--- src/rtl/dac_abs_writer.sv ---
// dac_abs_writer: turns the PI loop's signed adjustment into an absolute DAC code.
// After reset or reload it reads the DAC's current code back over SPI and keeps
// it as base. Each loop request then writes sat(base + adj) to the DAC data
// register through the SPI master.
//
// Handshakes (both are level-based request/acknowledge pairs):
//   upstream : adj_arm is raised with adj stable; adj_finished rises one cycle
//              after the SPI write completes and stays high until adj_arm falls.
//   SPI side : dac_ss and dac_arm rise together with to_dac stable; when
//              dac_finished is seen, both fall on that same edge. The next frame
//              waits GAP_CYC idle cycles and for dac_finished to return low.
module dac_abs_writer #(
  parameter int         DAC_WID      = 24,
  parameter int         DAC_DATA_WID = 20,
  parameter logic [3:0] WRITE_CODE   = 4'b0001,
  parameter logic [3:0] READ_CODE    = 4'b1001,
  parameter int         GAP_CYC      = 2
) (
  input  logic                    clk,
  input  logic                    rst,
  input  logic                    reload,
  input  logic [DAC_DATA_WID-1:0] adj,
  input  logic                    adj_arm,
  output logic                    adj_finished,
  output logic                    base_valid,
  output logic [DAC_DATA_WID-1:0] base,
  output logic [DAC_DATA_WID-1:0] last_code,
  output logic                    sat_flag,
  output logic [DAC_WID-1:0]      to_dac,
  input  logic [DAC_WID-1:0]      from_dac,
  output logic                    dac_ss,
  output logic                    dac_arm,
  input  logic                    dac_finished,
  output logic [2:0]              dbg_state
);

  localparam int W     = DAC_DATA_WID;
  localparam int GAP_W = (GAP_CYC > 1) ? $clog2(GAP_CYC) : 1;

  typedef enum logic [2:0] {
    S_RD_REQ  = 3'd0,
    S_RD_DATA = 3'd1,
    S_IDLE    = 3'd2,
    S_WR      = 3'd3,
    S_DONE    = 3'd4
  } state_t;

  state_t           state;
  logic [GAP_W-1:0] gap_cnt;
  logic             reload_pend;
  logic [W:0]       sum_q;
  logic [W-1:0]     code_q;
  logic             clamp_hit;
  logic [W-1:0]     clamp_code;
  logic             can_start;
  logic             reload_any;
  logic             unused_from_dac;

  assign dbg_state       = state;
  assign reload_any      = reload | reload_pend;
  // A new frame may start only once the gap has elapsed and the master has
  // released dac_finished from the previous frame.
  assign can_start       = !dac_arm && (gap_cnt == '0) && !dac_finished;
  // Readback frames carry the command echo in the top bits; only data is kept.
  assign unused_from_dac = &{1'b0, from_dac[DAC_WID-1:W]};

  // Saturate the registered W+1 bit sum into the signed W-bit code range.
  always_comb begin
    clamp_hit  = sum_q[W] ^ sum_q[W-1];
    clamp_code = sum_q[W-1:0];
    if (clamp_hit) begin
      if (sum_q[W]) clamp_code = {1'b1, {(W-1){1'b0}}};
      else          clamp_code = {1'b0, {(W-1){1'b1}}};
    end
  end

  // Main sequencer: readback of base, then write cycles, with SPI framing.
  always_ff @(posedge clk) begin
    if (rst) begin
      state        <= S_RD_REQ;
      gap_cnt      <= '0;
      reload_pend  <= 1'b0;
      sum_q        <= '0;
      code_q       <= '0;
      adj_finished <= 1'b0;
      base_valid   <= 1'b0;
      base         <= '0;
      last_code    <= '0;
      sat_flag     <= 1'b0;
      to_dac       <= '0;
      dac_ss       <= 1'b0;
      dac_arm      <= 1'b0;
    end else begin
      if (gap_cnt != '0) gap_cnt <= gap_cnt - 1'b1;
      // Reload invalidates base at once; the re-read happens when safe.
      if (reload) begin
        base_valid  <= 1'b0;
        reload_pend <= 1'b1;
      end

      case (state)
        S_RD_REQ: begin
          if (!dac_arm) begin
            if (can_start) begin
              to_dac      <= DAC_WID'({READ_CODE, {W{1'b0}}});
              dac_ss      <= 1'b1;
              dac_arm     <= 1'b1;
              reload_pend <= 1'b0;
            end
          end else if (dac_finished) begin
            dac_ss  <= 1'b0;
            dac_arm <= 1'b0;
            gap_cnt <= GAP_W'(GAP_CYC - 1);
            state   <= reload_any ? S_RD_REQ : S_RD_DATA;
          end
        end

        S_RD_DATA: begin
          if (!dac_arm) begin
            if (can_start) begin
              to_dac  <= '0;
              dac_ss  <= 1'b1;
              dac_arm <= 1'b1;
            end
          end else if (dac_finished) begin
            dac_ss  <= 1'b0;
            dac_arm <= 1'b0;
            gap_cnt <= GAP_W'(GAP_CYC - 1);
            if (reload_any) begin
              state <= S_RD_REQ;
            end else begin
              base       <= from_dac[W-1:0];
              base_valid <= 1'b1;
              state      <= S_IDLE;
            end
          end
        end

        S_IDLE: begin
          if (reload_any) begin
            reload_pend <= 1'b0;
            state       <= S_RD_REQ;
          end else if (adj_arm && base_valid) begin
            // adj is captured here; later changes do not affect this write.
            sum_q <= {base[W-1], base} + {adj[W-1], adj};
            state <= S_WR;
          end
        end

        S_WR: begin
          if (!dac_arm) begin
            if (can_start) begin
              code_q   <= clamp_code;
              sat_flag <= clamp_hit;
              to_dac   <= DAC_WID'({WRITE_CODE, clamp_code});
              dac_ss   <= 1'b1;
              dac_arm  <= 1'b1;
            end
          end else if (dac_finished) begin
            dac_ss       <= 1'b0;
            dac_arm      <= 1'b0;
            gap_cnt      <= GAP_W'(GAP_CYC - 1);
            last_code    <= code_q;
            adj_finished <= 1'b1;
            state        <= S_DONE;
          end
        end

        S_DONE: begin
          if (!adj_arm) begin
            adj_finished <= 1'b0;
            state        <= S_IDLE;
          end
        end

        default: state <= S_RD_REQ;
      endcase
    end
  end

endmodule
--- config.mk ---
export PLATFORM = asap7
export DESIGN_NAME = dac_abs_writer
export DESIGN_NICKNAME = d
export VERILOG_FILES = /design/src/rtl/dac_abs_writer.sv
export SDC_FILE = /design/constraint.sdc
export NUM_CORES = 1
export LEC_CHECK = 0
export ABC_AREA = 1
export BUFFER_PORTS_ARGS = -buffer_cell BUFx4_ASAP7_75t_R
export CAP_MARGIN = 15
export CORE_MARGIN = 1
export CORE_UTILIZATION = 41
export CORNER = TC
export DETAILED_ROUTE_END_ITERATION = 16
export PLACE_DENSITY_LB_ADDON = 0.15
export SYNTH_ARGS = -nofsm -noshare
export SYNTH_HDL_FRONTEND = slang
export SYNTH_SLANG_ARGS = --single-unit
--- constraint.sdc ---
# times in ps, capacitances in fF
create_clock -name clk -period 855 [get_ports clk]
set_input_delay 128.25 -clock clk [delete_from_list [all_inputs] [get_ports clk]]
set_output_delay 128.25 -clock clk [all_outputs]
set_load 0.5 [all_outputs]
--- asap7_excerpts/config.mk ---
# From asap7/config.mk (excerpt)
# The design's config.mk overrides what is set with ?=.
export DONT_USE_CELLS          = *x1p*_ASAP7* *xp*_ASAP7*
export DONT_USE_CELLS          += SDF* ICG*
export IO_PLACER_H             ?= M4
export IO_PLACER_V             ?= M5
export PLACE_DENSITY ?= 0.60
export MIN_ROUTING_LAYER       ?= M2
export MIN_CLK_ROUTING_LAYER   ?= M4
export MAX_ROUTING_LAYER       ?= M7
--- asap7_excerpts/tech.lef ---
# From asap7/lef/asap7_tech_1x_201209.lef (excerpt)
LAYER M1
  TYPE ROUTING ;
  DIRECTION VERTICAL ;
  PITCH 0.036 ;
  WIDTH 0.018 ;
END M1
LAYER M2
  TYPE ROUTING ;
  DIRECTION HORIZONTAL ;
  WIDTH 0.018 ;
  PITCH 0.045 0.036 ;
END M2
LAYER M3
  TYPE ROUTING ;
  DIRECTION VERTICAL ;
  PITCH 0.036 ;
  WIDTH 0.018 ;
END M3
LAYER M4
  TYPE ROUTING ;
  DIRECTION HORIZONTAL ;
  PITCH 0.048 ;
  WIDTH 0.024 ;
END M4
LAYER M5
  TYPE ROUTING ;
  DIRECTION VERTICAL ;
  PITCH 0.048 ;
  WIDTH 0.024 ;
END M5
LAYER M6
  TYPE ROUTING ;
  DIRECTION HORIZONTAL ;
  PITCH 0.064 ;
  WIDTH 0.032 ;
END M6
LAYER M7
  TYPE ROUTING ;
  DIRECTION VERTICAL ;
  PITCH 0.064 ;
  WIDTH 0.032 ;
  TYPE ROUTING ;
  DIRECTION VERTICAL ;
END M7
# From asap7/lef/asap7sc7p5t_28_R_1x_220121a.lef (excerpt)
SITE asap7sc7p5t
  CLASS CORE ;
  SIZE 0.054 BY 0.270 ;
END asap7sc7p5t
--- asap7_excerpts/setRC.tcl ---
# From asap7/setRC.tcl (excerpt)
# kohm/um and fF/um, for estimates until the routed wires are extracted.
set_layer_rc -layer M2 -resistance 4.62311E-02 -capacitance 1.84542E-01
set_layer_rc -layer M3 -resistance 3.63251E-02 -capacitance 1.53955E-01
set_layer_rc -layer M4 -resistance 2.03083E-02 -capacitance 1.89434E-01
set_layer_rc -layer M5 -resistance 1.93005E-02 -capacitance 1.71593E-01
set_layer_rc -layer M6 -resistance 1.18619E-02 -capacitance 1.76146E-01
set_layer_rc -layer M7 -resistance 1.25311E-02 -capacitance 1.47030E-01
set_wire_rc -signal -resistance 3.23151E-02 -capacitance 1.73323E-01
set_wire_rc -clock -resistance 5.13971E-02 -capacitance 1.44549E-01
--- asap7_excerpts/cells.lib ---
/* An excerpt, not the whole library; the values are those that the flow read. It holds, for a
   selection of cell families, the type with the most total area after synthesis (run 1). Some cells
   of the worst setup path after synthesis (run 1) are included. Delay tables are given for some
   arcs of that path, cut to the rows and columns near its slews and loads. Of an arc's conditions,
   only those that set its delay on the path are kept. All files have the units and conditions of
   the first. Everything else is left out. */
/* asap7/lib/NLDM/asap7sc7p5t_AO_RVT_TT_nldm_211120.lib.gz */
library (asap7sc7p5t_AO_RVT_TT_nldm_211120) {
  delay_model : table_lookup;
  capacitive_load_unit (1,ff);
  leakage_power_unit : "1pW";
  time_unit : "1ps";
  voltage_unit : "1V";
  input_threshold_pct_fall : 50;
  input_threshold_pct_rise : 50;
  nom_temperature : 25;
  nom_voltage : 0.7;
  output_threshold_pct_fall : 50;
  output_threshold_pct_rise : 50;
  slew_lower_threshold_pct_fall : 10;
  slew_lower_threshold_pct_rise : 10;
  slew_upper_threshold_pct_fall : 90;
  slew_upper_threshold_pct_rise : 90;
  operating_conditions (PVT_0P7V_25C) {
    process : 1;
    temperature : 25;
    voltage : 0.7;
  }
  lu_table_template (delay_template_7x7_x1) {
    variable_1 : input_net_transition;
    variable_2 : total_output_net_capacitance;
  }
  cell (AO21x1_ASAP7_75t_R) {
    area : 0.08748;
    pin (Y) {
      direction : output;
      function : "(A1 * A2) + (B)";
      timing () {
        related_pin : "A2";
        timing_sense : positive_unate;
        timing_type : combinational;
        cell_fall (delay_template_7x7_x1) {
          index_1 ("20, 40, 80");
          index_2 ("0.72, 1.44, 2.88");
          values ( \
            "23.3386, 26.3504, 31.5679", \
            "28.2761, 31.4172, 36.8163", \
            "35.1346, 38.3814, 43.853" \
          );
        }
      }
    }
    pin (A1) {
      direction : input;
      capacitance : 0.556025;
      rise_capacitance : 0.556025;
      fall_capacitance : 0.547479;
    }
    pin (A2) {
      direction : input;
      capacitance : 0.57002;
      rise_capacitance : 0.57002;
      fall_capacitance : 0.56961;
    }
    pin (B) {
      direction : input;
      capacitance : 0.570737;
      rise_capacitance : 0.56451;
      fall_capacitance : 0.570737;
    }
  }
  cell (AOI21x1_ASAP7_75t_R) {
    area : 0.11664;
    leakage_power () {
      value : 126.959;
    }
    pin (Y) {
      direction : output;
      function : "(!A1 * !B) + (!A2 * !B)";
      timing () {
        related_pin : "A1";
        timing_sense : negative_unate;
        timing_type : combinational;
        cell_rise (delay_template_7x7_x1) {
          index_1 ("20, 40");
          index_2 ("0.72, 1.44, 2.88, 5.76");
          values ( \
            "13.1862, 16.4899, 22.2574, 33.635", \
            "16.2676, 20.1967, 27.066, 38.7575" \
          );
        }
      }
    }
    pin (A1) {
      direction : input;
      capacitance : 1.11252;
      rise_capacitance : 1.09883;
      fall_capacitance : 1.11252;
    }
    pin (A2) {
      direction : input;
      capacitance : 0.963289;
      rise_capacitance : 0.963289;
      fall_capacitance : 0.962465;
    }
    pin (B) {
      direction : input;
      capacitance : 1.13437;
      rise_capacitance : 1.13437;
      fall_capacitance : 1.1324;
    }
  }
}
/* asap7/lib/NLDM/asap7sc7p5t_OA_RVT_TT_nldm_211120.lib.gz */
library (asap7sc7p5t_OA_RVT_TT_nldm_211120) {
  lu_table_template (delay_template_7x7_x1) {
    variable_1 : input_net_transition;
    variable_2 : total_output_net_capacitance;
  }
  cell (OA211x2_ASAP7_75t_R) {
    area : 0.11664;
    leakage_power () {
      value : 158.446;
    }
    pin (Y) {
      direction : output;
      function : "(A1 * B * C) + (A2 * B * C)";
    }
    pin (A1) {
      direction : input;
      capacitance : 0.488092;
      rise_capacitance : 0.483123;
      fall_capacitance : 0.488092;
    }
    pin (A2) {
      direction : input;
      capacitance : 0.516908;
      rise_capacitance : 0.516651;
      fall_capacitance : 0.516908;
    }
    pin (B) {
      direction : input;
      capacitance : 0.393812;
      rise_capacitance : 0.393812;
      fall_capacitance : 0.387549;
    }
    pin (C) {
      direction : input;
      capacitance : 0.404454;
      rise_capacitance : 0.404454;
      fall_capacitance : 0.395856;
    }
  }
  cell (OAI21x1_ASAP7_75t_R) {
    area : 0.11664;
    pin (Y) {
      direction : output;
      function : "(!A1 * !A2) + (!B)";
      timing () {
        related_pin : "B";
        timing_sense : negative_unate;
        timing_type : combinational;
        when : "(!A1 * A2)";
        cell_fall (delay_template_7x7_x1) {
          index_1 ("10, 20");
          index_2 ("1.44, 2.88, 5.76");
          values ( \
            "11.8825, 16.1018, 24.424", \
            "15.0063, 19.373, 27.5656" \
          );
        }
      }
    }
    pin (A1) {
      direction : input;
      capacitance : 1.1124;
      rise_capacitance : 1.1124;
      fall_capacitance : 1.09705;
    }
    pin (A2) {
      direction : input;
      capacitance : 0.952497;
      rise_capacitance : 0.952497;
      fall_capacitance : 0.952422;
    }
    pin (B) {
      direction : input;
      capacitance : 1.25069;
      rise_capacitance : 1.24855;
      fall_capacitance : 1.25069;
    }
  }
}
/* asap7/lib/NLDM/asap7sc7p5t_SEQ_RVT_TT_nldm_220123.lib */
library (asap7sc7p5t_SEQ_RVT_TT_nldm_220123) {
  cell (DFFHQNx1_ASAP7_75t_R) {
    area : 0.2916;
    leakage_power () {
      value : 229.737;
    }
    pin (QN) {
      direction : output;
      function : "IQN";
    }
    pin (CLK) {
      direction : input;
      capacitance : 0.474736;
      rise_capacitance : 0.474467;
      fall_capacitance : 0.474736;
    }
    pin (D) {
      direction : input;
      capacitance : 0.558822;
      rise_capacitance : 0.558822;
      fall_capacitance : 0.555706;
    }
    ff (IQN,IQNN) {
      clocked_on : "CLK";
      next_state : "!D";
    }
  }
}
/* asap7/lib/NLDM/asap7sc7p5t_SIMPLE_RVT_TT_nldm_211120.lib.gz */
library (asap7sc7p5t_SIMPLE_RVT_TT_nldm_211120) {
  lu_table_template (delay_template_7x7_x1) {
    variable_1 : input_net_transition;
    variable_2 : total_output_net_capacitance;
  }
  cell (AND2x2_ASAP7_75t_R) {
    area : 0.08748;
    pin (Y) {
      direction : output;
      function : "(A * B)";
      timing () {
        related_pin : "B";
        timing_sense : positive_unate;
        timing_type : combinational;
        cell_fall (delay_template_7x7_x1) {
          index_1 ("10, 20");
          index_2 ("1.44, 2.88");
          values ( \
            "20.6979, 23.8095", \
            "24.3725, 27.4639" \
          );
        }
      }
    }
    pin (A) {
      direction : input;
      capacitance : 0.483326;
      rise_capacitance : 0.483326;
      fall_capacitance : 0.470103;
    }
    pin (B) {
      direction : input;
      capacitance : 0.526322;
      rise_capacitance : 0.526025;
      fall_capacitance : 0.526322;
    }
  }
  cell (FAx1_ASAP7_75t_R) {
    area : 0.20412;
    pin (CON) {
      direction : output;
      function : "(!A * !B) + (!A * !CI) + (!B * !CI)";
      timing () {
        related_pin : "CI";
        timing_sense : negative_unate;
        timing_type : combinational;
        when : "(!A * B)";
        cell_rise (delay_template_7x7_x1) {
          index_1 ("5, 10, 20");
          index_2 ("0.72, 1.44");
          values ( \
            "18.5292, 24.3588", \
            "20.0723, 25.8776", \
            "23.0903, 28.9828" \
          );
        }
      }
    }
    pin (SN) {
      direction : output;
      function : "(A * B * !CI) + (A * !B * CI) + (!A * B * CI) + (!A * !B * !CI)";
    }
    pin (A) {
      direction : input;
      capacitance : 1.82696;
      rise_capacitance : 1.82329;
      fall_capacitance : 1.82696;
    }
    pin (B) {
      direction : input;
      capacitance : 1.99671;
      rise_capacitance : 1.99586;
      fall_capacitance : 1.99671;
    }
    pin (CI) {
      direction : input;
      capacitance : 1.49446;
      rise_capacitance : 1.4923;
      fall_capacitance : 1.49446;
    }
  }
  cell (NAND2x1_ASAP7_75t_R) {
    area : 0.08748;
    leakage_power () {
      value : 91.2355;
    }
    pin (Y) {
      direction : output;
      function : "(!A) + (!B)";
      timing () {
        related_pin : "B";
        timing_sense : negative_unate;
        timing_type : combinational;
        cell_rise (delay_template_7x7_x1) {
          index_1 ("10, 20");
          index_2 ("0.72, 1.44");
          values ( \
            "10.162, 13.1686", \
            "13.3084, 16.7799" \
          );
        }
      }
    }
    pin (A) {
      direction : input;
      capacitance : 0.990183;
      rise_capacitance : 0.990183;
      fall_capacitance : 0.953971;
    }
    pin (B) {
      direction : input;
      capacitance : 0.990331;
      rise_capacitance : 0.988843;
      fall_capacitance : 0.990331;
    }
  }
  cell (XNOR2x2_ASAP7_75t_R) {
    area : 0.16038;
    pin (Y) {
      direction : output;
      function : "(A * B) + (!A * !B)";
      timing () {
        related_pin : "B";
        timing_sense : negative_unate;
        timing_type : combinational;
        when : "!A";
        cell_fall (delay_template_7x7_x1) {
          index_1 ("5, 10");
          index_2 ("2.88, 5.76");
          values ( \
            "37.7838, 43.7251", \
            "39.2336, 45.1802" \
          );
        }
      }
    }
    pin (A) {
      direction : input;
      capacitance : 0.972655;
      rise_capacitance : 0.968393;
      fall_capacitance : 0.972655;
    }
    pin (B) {
      direction : input;
      capacitance : 0.940348;
      rise_capacitance : 0.940348;
      fall_capacitance : 0.83577;
    }
  }
}
Cells and area after synthesis (run 1), for the excerpt's cell types

Instances and area:

| library cell     | count | area (um^2) |
|---|---|---|
| DFFHQNx1         | 113   | 32.951 |
| AOI21x1          | 85    | 9.914 |
| NAND2x1          | 76    | 6.648 |
| AO21x1           | 69    | 6.036 |
| OA211x2          | 44    | 5.132 |
| OAI21x1          | 26    | 3.033 |
| AND2x2           | 25    | 2.187 |
| XNOR2x2          | 9     | 1.443 |
| FAx1             | 2     | 0.408 |
| other types (24) | 267   | 20.295 |
| total            | 716   | 88.049 |

Worst setup path after synthesis (run 1), arc by arc

Ideal clock, no wire load.

Path kind: input-to-reg
Input arrival: 128.2 ps

Arc by arc:

| library cell | pins      | edges        | input transition (ps) | fanout | load (fF) | cell delay (ps) |
|---|---|---|---|---|---|---|
| XNOR2x2      | B -> Y    | rise -> fall | 0.0                   | 4      | 3.07      | 36.7 |
| AND2x2       | B -> Y    | fall -> fall | 17.7                  | 3      | 2.57      | 25.9 |
| NAND2x1      | B -> Y    | fall -> rise | 14.0                  | 1      | 0.53      | 10.6 |
| AND2x2       | B -> Y    | rise -> rise | 14.4                  | 1      | 1.25      | 21.9 |
| OAI21x1      | B -> Y    | rise -> fall | 11.2                  | 4      | 3.47      | 18.2 |
| AOI21x1      | A1 -> Y   | fall -> rise | 28.1                  | 2      | 1.92      | 20.0 |
| OAI21x1      | A2 -> Y   | rise -> fall | 25.7                  | 1      | 1.49      | 14.6 |
| FAx1         | CI -> CON | fall -> rise | 17.1                  | 1      | 0.55      | 20.8 |
| FAx1         | CON -> SN | rise -> fall | 36.3                  | 1      | 0.57      | 16.5 |
| AO21x1       | A2 -> Y   | fall -> fall | 25.5                  | 1      | 1.13      | 26.4 |
| AOI21x1      | B -> Y    | fall -> rise | 12.8                  | 1      | 0.56      | 11.9 |

Data arrival time: 352.0 ps
Data required time: 834.1 ps
Path slack: 482.1 ps

==> results of run 1 <==
-- cells in the mapped netlist, types with 2 or more instances --
master / number / area, sq um
DFFHQNx1: 113 / 33.0
INVx1: 111 / 4.86
AOI21x1: 85 / 9.91
NAND2x1: 76 / 6.65
AO21x1: 69 / 6.04
OA211x2: 44 / 5.13
BUFx2: 33 / 2.41
OA21x2: 30 / 3.06
NOR2x1: 26 / 2.27
OAI21x1: 26 / 3.03
AND2x2: 25 / 2.19
XOR2x2: 14 / 2.25
AND3x1: 9 / 0.787
INVx2: 9 / 0.525
XNOR2x2: 9 / 1.44
OR2x2: 7 / 0.612
BUFx3: 5 / 0.437
XNOR2x1: 4 / 0.700
OR3x1: 3 / 0.262
AND4x1: 2 / 0.204
AOI22x1: 2 / 0.292
FAx1: 2 / 0.408
OAI22x1: 2 / 0.292
-- layout make-up --
type                            count  share of cell area
Clock inverter                      6             0.00471
Tie cell                            2            0.000831
Tap cell                          106              0.0294
Timing Repair Buffer              116               0.112
Sequential cell                   113               0.313
Multi-Input combinational cell    442               0.443
Inverter                          121              0.0519
Clock buffer                       25              0.0447
-- through the flow --
step / instance area (sq um) / power (mW) / setup WS [ps]
floorplan: 88.1 / 0.207 / 482
global placement: 100 / 0.219 / 427
detailed placement: 100 / 0.220 / 424
CTS: 105 / 0.398 / 473
global route: 105 / 0.406 / 457
finish: 105 / 0.396 / 472
-- metal layers --
metal / routed length [microns] / up-vias
M2: 677 / 3072
M6: 0 / 0
M3: 707 / 241
M7: 0 / -
M5: 63 / 0
M4: 112 / 63
M1: - / 2507
-- sequential cells by signal (all words and copies together), names as in the netlist, 3 cells and up --
register,flops
base,20
code_q,20
dbg_state,3
last_code,20
sum_q,21
to_dac,22
-- worst register-to-register path, stage delays in order (launching register included) --
cell and delay [ps]:
DFFHQNx1 71, INVx2 24, AND3x1 91, AND2x2 99, INVx1 22, OR3x1 30
OA211x2 36
-- cells in the final DEF (no fill, tap or decap), types with 2 or more instances in the layout --
cell type	synthesis	layout
BUFx4f	1	3
BUFx2	33	2
INVx2	9	10
XNOR2x2	9	9
TIELOx1	1	2
AOI21x1	85	85
AOI22x1	2	2
XOR2x2	14	14
INVx1	111	110
NAND2x1	76	76
AND2x2	25	25
NOR2x1	26	26
OR2x2	7	7
OAI21x1	26	26
OA21x2	30	30
BUFx10	0	18
BUFx3	5	2
OA211x2	44	44
OAI22x1	2	2
AND3x1	9	9
BUFx4	0	115
FAx1	2	2
AO21x1	69	69
DFFHQNx1	113	113
XNOR2x1	4	4
INVx5	0	2
OR3x1	3	3
AND4x1	2	2
INVx3	1	5
-- worst max path at each step --
| stage | startpoint | end | slack (ps) | depth (start not counted) |
|---|---|---|---|---|
| after floorplan | adj[7] | sum_q[19] | 482 | 10 |
| after global placement | dac_finished | sat_flag | 427 | 8 |
| after global routing | dbg_state[1] | sat_flag | 457 | 6 |
| after detailed placement | dac_finished | sat_flag | 424 | 8 |
| final | dbg_state[0] | sat_flag | 472 | 6 |
| after CTS | dbg_state[0] | sat_flag | 473 | 6 |
-- cell families after synthesis --
family / count (synthesis) / synth area share
AO/OA/AOI/OAI: 259 / 0.317
buffers and inverters: 160 / 0.0955
AND/OR/NAND/NOR: 153 / 0.157
flip-flops: 113 / 0.374
XOR/XNOR: 28 / 0.0518
adder cells (fa/ha/maj): 2 / 0.00464
other: 1 / 0.000497
-- report_power, final --
group / switching, mW / leakage, nW / internal (mW)
logic: 0.0273 / 77.5 / 0.0218
registers: 0.00270 / 24.8 / 0.163
clock network: 0.0667 / 7.47 / 0.115
==> out/metrics.yaml, run 1 <==
grt_max_degree: 63
seq_area_frac_synth: 0.374
initial_core_util: 0.422
globalRoutem3Util: 0.131
grt_usage: 0.0708
fin_nets: 864
cts_tree: "done"
num_rows: 53
path_clk_slew_ps: 15
reg2reg_to: "sat_flag"
worst-path-buf-inv: 2
power_leakage_nw: 110
worst_r2r_path_depth: 6
dieArea_sq_um: 277
core-area_sq_um: 209
path_max_fanout: 22
r2r-start: "dbg_state[0]"
crit_path_top_delay_cell: "AND2x2"
gp_congestion: 0.539
drcViolationCount: 0
crit_chain: "INVx2, AND3x1, AND2x2, INVx1, OR3x1, OA211x2"
fp.dieW_microns: 16.7
async_reset_ff_frac: 0
ys.flop_type: "DFFHQNx1"
crit_path_start_kind: "register"
fin_crit_ps: 383
port_buffers: 114
postCtsSetupRepairBufs: 0
use_m4: 0.0275
drive_gt1_frac: 0.352
path_class: "reg -> reg"
m2_usage: 0.163
drt_iter0_drc: 104
hold_slack_ps: 55.1
maxCapViolations: 0
multi_input_area_sq_um: 46.6
hold_violations: 0
area_growth_pct: 19.5
io_pins: 121
wl_per_cell_microns: 1.68
avgViaCountPerCell: 6.32
clock_latency_ps: 82
yosys_warnings: 1
arrival_ps: 455
critPathMaxStageDelay_ps: 93
cts_root_buf: "BUFx4"
grt_most_used_layer: "M2"
grt_pass1_wl_microns: 2620
avgSynthCellArea_sq_um: 0.123
syn_area_sq_um: 88.0
min_to: "sum_q[1]"
ant_nets: 0
instances_no_fill: 931
synth_cells: 716
grt_overflow: 0
tightest_slew_ps: 201
cp_top_family: "simple AND/OR/NAND/NOR gates"
place_inst: 900
drt_wl_total_microns: 1560
max_freq_mhz: 2610
synth_cell_types: 33
grt_setup_unrepaired: "no"
regArea_sq_um: 33.0
max_slew_margin: 0.372
tns_ps: 0
htree_num_levels: 4
synth_seq_cells: 113
hold-path-cell-count: 1
status: "finished clean"
ctsResizeCount: 0
finalMaxSlewViolations: 0
ir_drop_uv: 1210
cts_buffers: 17
diodes: 0
end_kind: "register"
r2r_slack_ps: 472
cts.path.max_buffers: 2
power_density_nw_per_um2: 3760
holdCritStartpoint: "sum_q[1]"
fin_skew_ps: 5.49
dp_hpwl_microns: 1200
vias: 5883
drtPass1Iterations: 4
grt_pass1_vias: 5763
die_h_microns: 16.7
required_ps: 927
hold_path_class: "reg -> reg"
finalCritPeriodShare: 0.448
cts_hold_buf: 0
post-route-util: 0.504
setup_violations: 0
nFillCells: 1085
cts.sinks: 113
(Power assumes the default switching activity.)
==> inputs of run 2 (changes only) <==
ABC_AREA = 0   (was 1)
clock period = 336 ps   (was 855 ps; I/O delays follow)
==> run 2 against run 1 <==
Effect of this change:
- the run now ends with negative setup slack unresolved
- register-to-register slack got worse by 480 ps
- highest routed layer unchanged
- critical path type unchanged
- routed wire length increased by 2.8%
- clock skew increased by 0.30 ps
==> out/metrics.yaml, run 2 <==
hold_violations: 0  # unchanged
finalMaxSlewViolations: 0  # unchanged
cts.path.max_buffers: 2  # unchanged
ir_drop_uv: 4070  # +240%
nFillCells: 1061  # -2.2%
avgViaCountPerCell: 6.50  # +2.8%
finalCritPeriodShare: 1.03  # +0.585
top_register: "to_dac"
dieArea_sq_um: 266  # -4.1%
drt_wl_total_microns: 1600  # +2.8%
crit_path_top_delay_cell: "DFFHQNx1"
regArea_sq_um: 33.0  # unchanged
worst-path-buf-inv: 1  # -1
final_common_cell: "BUFx4"
crit_path_start_kind: "register"
dp_hpwl_microns: 1250  # +3.9%
synth_cells: 647  # -9.6%
die_h_microns: 16.3  # -2.1%
cp_top_family: "compound AO/OA/AOI/OAI gates"
fp.dieW_microns: 16.3  # -2.1%
synth_cell_types: 40  # +21%
htree_num_levels: 4  # unchanged
required_ps: 403  # -524 ps
yosys_warnings: 1  # unchanged
synth_seq_cells: 113  # unchanged
drt_iter0_drc: 137  # +32%
hold_path_class: "in -> reg"
synth-compound-area-share: 0.244  # -0.0728
num_rows: 52  # -1.9%
path_max_fanout: 4  # -82%
avgSynthCellArea_sq_um: 0.130  # +5.5%
setup_violations: 1  # +1
grt_max_degree: 44  # -30%
clock_latency_ps: 83  # about the same
critPathMaxStageDelay_ps: 64  # -29 ps
synthTopCellsByArea: "DFFHQNx1, OA211x2, OA21x2"
reg_top3: "to_dac x22, sum_q x21"
layout_common_cells: "BUFx4, DFFHQNx1, INVx1, OA211x2, BUFx3"
path_class: "reg -> reg"
fin_crit_ps: 347  # -35.9 ps
power_leakage_nw: 121  # +9.8%
ant_nets: 0  # unchanged
synth_commonest_cells: "DFFHQNx1, INVx1, OA211x2, NOR2x1, NAND2x1"
maxCapViolations: 0  # unchanged
synth_most_common_cell: "DFFHQNx1"
post-route-util: 0.537  # +0.0323
async_reset_ff_frac: 0  # unchanged
vias: 6002  # +2.0%
cts_root_buf: "BUFx4"
status: "finished with violations"
multi_input_area_sq_um: 44.2  # -5.2%
final_critical_path_setup_slack_ps: -10.8  # -483 ps
grt_pass1_vias: 5662  # -1.8%
max_slew_margin: 0.493  # +0.121
end_kind: "register"
drtPass1Iterations: 4  # unchanged
power_density_nw_per_um2: 9870  # +160%
wl_per_cell_microns: 1.73  # +3.5%
grt_pass1_wl_microns: 2610  # -0.61%
cts_tree: "done"
synth-adder-area-share: 0.0377  # +0.0331
grt_setup_unrepaired: "yes"
grt_overflow: 0  # unchanged
fin_nets: 859  # -0.58%
arrival_ps: 414  # -41 ps
synth_comb_area_leader: "compound AO/OA/AOI/OAI gates"
total_power_mw: 1.06  # +170%
cts_buffers: 17  # unchanged
tightest_slew_ps: 162  # -38.8 ps
syn_area_sq_um: 83.9  # -4.7%
area_growth_pct: 28.0
drcViolationCount: 0  # unchanged
violations: "negative setup slack"
ys.flop_type: "DFFHQNx1"
max_freq_mhz: 2880  # +10%
initial_core_util: 0.419  # -0.00280
crit_chain: "INVx4, AO222x2, OA211x2, AO21x2, AO21x2, OA21x2, FAx1, NAND2x1, OA211x2"
path_clk_slew_ps: 14  # about the same
largest_register_ffs: 22  # unchanged
fin_skew_ps: 5.78  # +0.298 ps
seq_area_frac_synth: 0.393  # +0.0185
cts.sinks: 113  # unchanged
drive_gt1_frac: 0.526  # +0.174
yosys.area.top_type: "DFFHQNx1"
yosys.area_share.simple: 0.191  # +0.0345
port_buffers: 114  # unchanged
grt_usage: 0.0749  # +0.00405
diodes: 0  # unchanged
io_pins: 121  # unchanged
synthXorXnorAreaFrac: 0.0539  # +0.00204
core-area_sq_um: 200  # -4.1%
synth_top_cell_area_share: 0.393  # +0.0185
gp_congestion: 0.523  # -3.0%
run 2: cell count changes after synthesis, sizes merged, moves of 23 or more:
| cell | change |
|---|---|
| NAND2 | -30 |
| AO21 | -28 |
| AOI21 | -83 |
| OAI21 | -25 |
| NOR2 | +23 |
| INV | -34 |
run 2: repair_timing:
action	CTS	global route
setup buffers	3	2
hold endpoints to repair	0	1
gates resized for setup	1	0
setup endpoints to repair	3	3
gates cloned	0	0
hold buffers	0	1
pin swaps	8	7
run 2: path summary, 6_finish.rpt:
path / slack [ps] / cells after the start / to / from
worst max-delay path: -11 / 9 / sum_q[19] / base[2]
worst min-delay path: 6 / 2 / base_valid / rst
worst max register to register: -11 / 9 / sum_q[19] / base[2]
worst min register to register: 60 / 1 / to_dac[23] / to_dac[23]
run 2: power breakdown:
part / total, mW / switching (mW) / internal (mW)
logic: 0.126 / 0.0599 / 0.0660
registers: 0.421 / 0.00643 / 0.414
clock network: 0.514 / 0.169 / 0.345
total: 1.06 / 0.235 / 0.825
run 2: logic make-up after synthesis:
| kind of cell | after synthesis |
|---|---|
| compound gates | 183 |
| simple gates | 177 |
| fa+ha+maj | 23 |
| other cells | 1 |
| buf+inv | 122 |
| flops | 113 |
| xor+xnor | 28 |
run 2: metal layers:
| metal | wire (microns) | up-vias | global-route usage |
|---|---|---|---|
| M1 | - | 2509 | - |
| M2 | 663 | 3145 | 0.168 |
| M3 | 724 | 281 | 0.139 |
| M4 | 150 | 67 | 0.0342 |
| M5 | 65 | 0 | 0.0280 |
| M6 | 0 | 0 | 0 |
| M7 | 0 | - | 0 |
run 2: cell type report:
type,instances,share of cell area
Multi-Input combinational cell,411,0.412
Sequential cell,113,0.307
Timing Repair Buffer,176,0.160
Clock buffer,27,0.0514
Inverter,87,0.0379
Tap cell,104,0.0282
Clock inverter,4,0.00299
Tie cell,2,0.000814
run 2: stage by stage:
stage	cell area, sq um	setup TNS, ps	hold slack [ps]	instances	setup slack, ps
after floorplan	84.0	-12.6	56.5	648	-12.6
after global placement	101	-24.3	60.0	887	-16.9
after detailed placement	101	-38.4	60.9	887	-20.0
after CTS	107	-8.40	1.69	921	-8.40
after global routing	107	-26.1	1.96	924	-18.2
final	107	-10.8	5.89	924	-10.8
==> inputs of run 3 (changes only) <==
CTS_CLUSTER_SIZE = 28   (was not set)
GPL_TIMING_DRIVEN = 0   (was not set)
==> run 3 against run 2 <==
Effect of this change:
- the run still ends with negative setup slack unresolved
- setup slack lost 8.0 ps
- largest power group unchanged
- critical path depth is the same
- largest cell class unchanged
- sequential share of layout area is 0.32 points higher
==> out/metrics.yaml, run 3 (same netlist as run 2, synthesis figures left out) <==
htree_num_levels: 4  # unchanged
wl_m4_microns: 149  # -0.67%
top_register: "to_dac"
total_power_mw: 1.05  # -0.63%
cts.sinks: 113  # unchanged
path_class: "reg -> reg"
max_freq_mhz: 2820  # -2.3%
highest_layer: "M5"
status: "finished with violations"
cts_root_buf: "BUFx4"
fp.dieW_microns: 16.3  # unchanged
cp_top_family: "compound AO/OA/AOI/OAI gates"
drcViolationCount: 0  # unchanged
maxCapViolations: 0  # unchanged
multi_input_area_sq_um: 44.2  # unchanged
final_common_cell: "BUFx4"
grt_setup_unrepaired: "yes"
fin_nets: 852  # -0.81%
port_buffers: 114  # unchanged
required_ps: 404  # about the same
drtPass1Iterations: 5  # +1
power_leakage_nw: 118  # -2.2%
fin_crit_ps: 355  # +7.98 ps
fin_skew_ps: 4.92  # -0.866 ps
layout_common_cells: "BUFx4, DFFHQNx1, INVx1, OA211x2, NOR2x1"
num_rows: 52  # unchanged
drive_gt1_frac: 0.521  # -0.00473
wl_per_cell_microns: 1.93  # +11%
diodes: 0  # unchanged
largest_register_ffs: 22  # unchanged
post-route-util: 0.531  # -0.00561
routed-wl-m3_microns: 848  # +17%
grt_pass1_wl_microns: 2810  # +7.7%
initial_core_util: 0.419  # unchanged
avgViaCountPerCell: 6.65  # +2.4%
regArea_sq_um: 33.0  # unchanged
ant_nets: 0  # unchanged
worst-path-buf-inv: 1  # unchanged
vias: 6108  # +1.8%
ir_drop_uv: 2820  # -31%
grt_pass1_vias: 5813  # +2.7%
path_clk_slew_ps: 14  # about the same
tightest_slew_ps: 75.1  # -87.0 ps
reg_top3: "to_dac x22, sum_q x21"
io_pins: 121  # unchanged
core-area_sq_um: 200  # unchanged
max_slew_margin: 0.765  # +0.272
drt_iter0_drc: 88  # -36%
grt_max_degree: 17  # -61%
cts_buffers: 17  # unchanged
path_max_fanout: 5  # +1
cts.path.max_buffers: 2  # unchanged
final_area_sq_um: 106  # -1.0%
crit_path_start_kind: "register"
drt_wl_total_microns: 1770  # +11%
placed_cell_area_sq_um: 98.6  # -2.4%
die_h_microns: 16.3  # unchanged
final_critical_path_setup_slack_ps: -18.8  # -7.98 ps
area_growth_pct: 26.7
crit_path_top_delay_cell: "DFFHQNx1"
dieArea_sq_um: 266  # unchanged
grt_usage: 0.0825  # +0.00758
hold_violations: 0  # unchanged
dp_hpwl_microns: 1420  # +14%
wl_m2_microns: 715  # +7.8%
hold_path_class: "in -> reg"
nFillCells: 1087  # +2.5%
power_density_nw_per_um2: 9910  # +0.42%
clock_latency_ps: 83  # about the same
gp_congestion: 0.537  # +2.7%
finalCritPeriodShare: 1.06  # +0.0238
cts_tree: "done"
crit_chain: "INVx4, AO222x2, OA211x2, AO21x2, AO21x2, OA21x2, FAx1, NAND2x1, OA211x2"
arrival_ps: 422  # +9 ps
violations: "negative setup slack"
critPathMaxStageDelay_ps: 64  # about the same
end_kind: "register"
setup_violations: 1  # unchanged
finalMaxSlewViolations: 0  # unchanged
grt_overflow: 0  # unchanged
## run 3: area by class of cell
class	instances	area share
buffer	35	0.0252
clock buffer	28	0.0517
clock inverter	4	0.00274
inverter	87	0.0381
multi-input combinational	411	0.416
sequential	113	0.310
tap	104	0.0285
tie	2	0.000823
timing repair buffer	134	0.127
## run 3: final timing paths
path	start	to	slack [ps]	cells past startpoint
worst max-delay path	base[2]	sum_q[19]	-19	9
worst min-delay path	from_dac[1]	base[1]	7	2
worst max register to register	base[2]	sum_q[19]	-19	9
worst min register to register	to_dac[23]	to_dac[23]	61	1
## run 3: metrics by stage
step | cells | setup TNS (ps) | hold slack [ps] | setup WS (ps)
6_report | 918 | -18.8 | 7.17 | -18.8
5_1_grt | 918 | -42.6 | 1.59 | -32.5
4_1_cts | 915 | -22.0 | 0.482 | -22.0
3_5_place_dp | 866 | -91.7 | 61.5 | -43.4
3_3_place_gp | 866 | -89.8 | 59.9 | -43.7
2_1_floorplan | 648 | -12.6 | 56.5 | -12.6
## run 3: metal layers
layer,vias to the layer above,GRT usage
M6,0,0
M7,-,0
M2,3265,0.177
M1,2496,-
M3,277,0.166
M4,70,0.0322
M5,0,0.0272
## run 3: timing repair
action | 4_1_cts | 5_1_grt
setup buffers | 17 | 2
hold buffers | 0 | 1
hold endpoints to repair | 0 | 1
setup endpoints to repair | 4 | 4
pin swaps | 13 | 11
resized for setup | 1 | 0
cloned | 0 | 0
## run 3: worst register-to-register path, stage delays in order (launching register included)
cell      delay, ps
DFFHQNx1         64
INVx4            13
AO222x2          39
OA211x2          40
AO21x2           32
AO21x2           29
OA21x2           27
FAx1             50
NAND2x1          17
OA211x2          27
## run 3: power by group
part           leakage [nW]  internal [mW]  switching (mW)
Clock                  8.44          0.337           0.169
Sequential             24.8          0.414         0.00608
Combinational          84.6         0.0639          0.0628
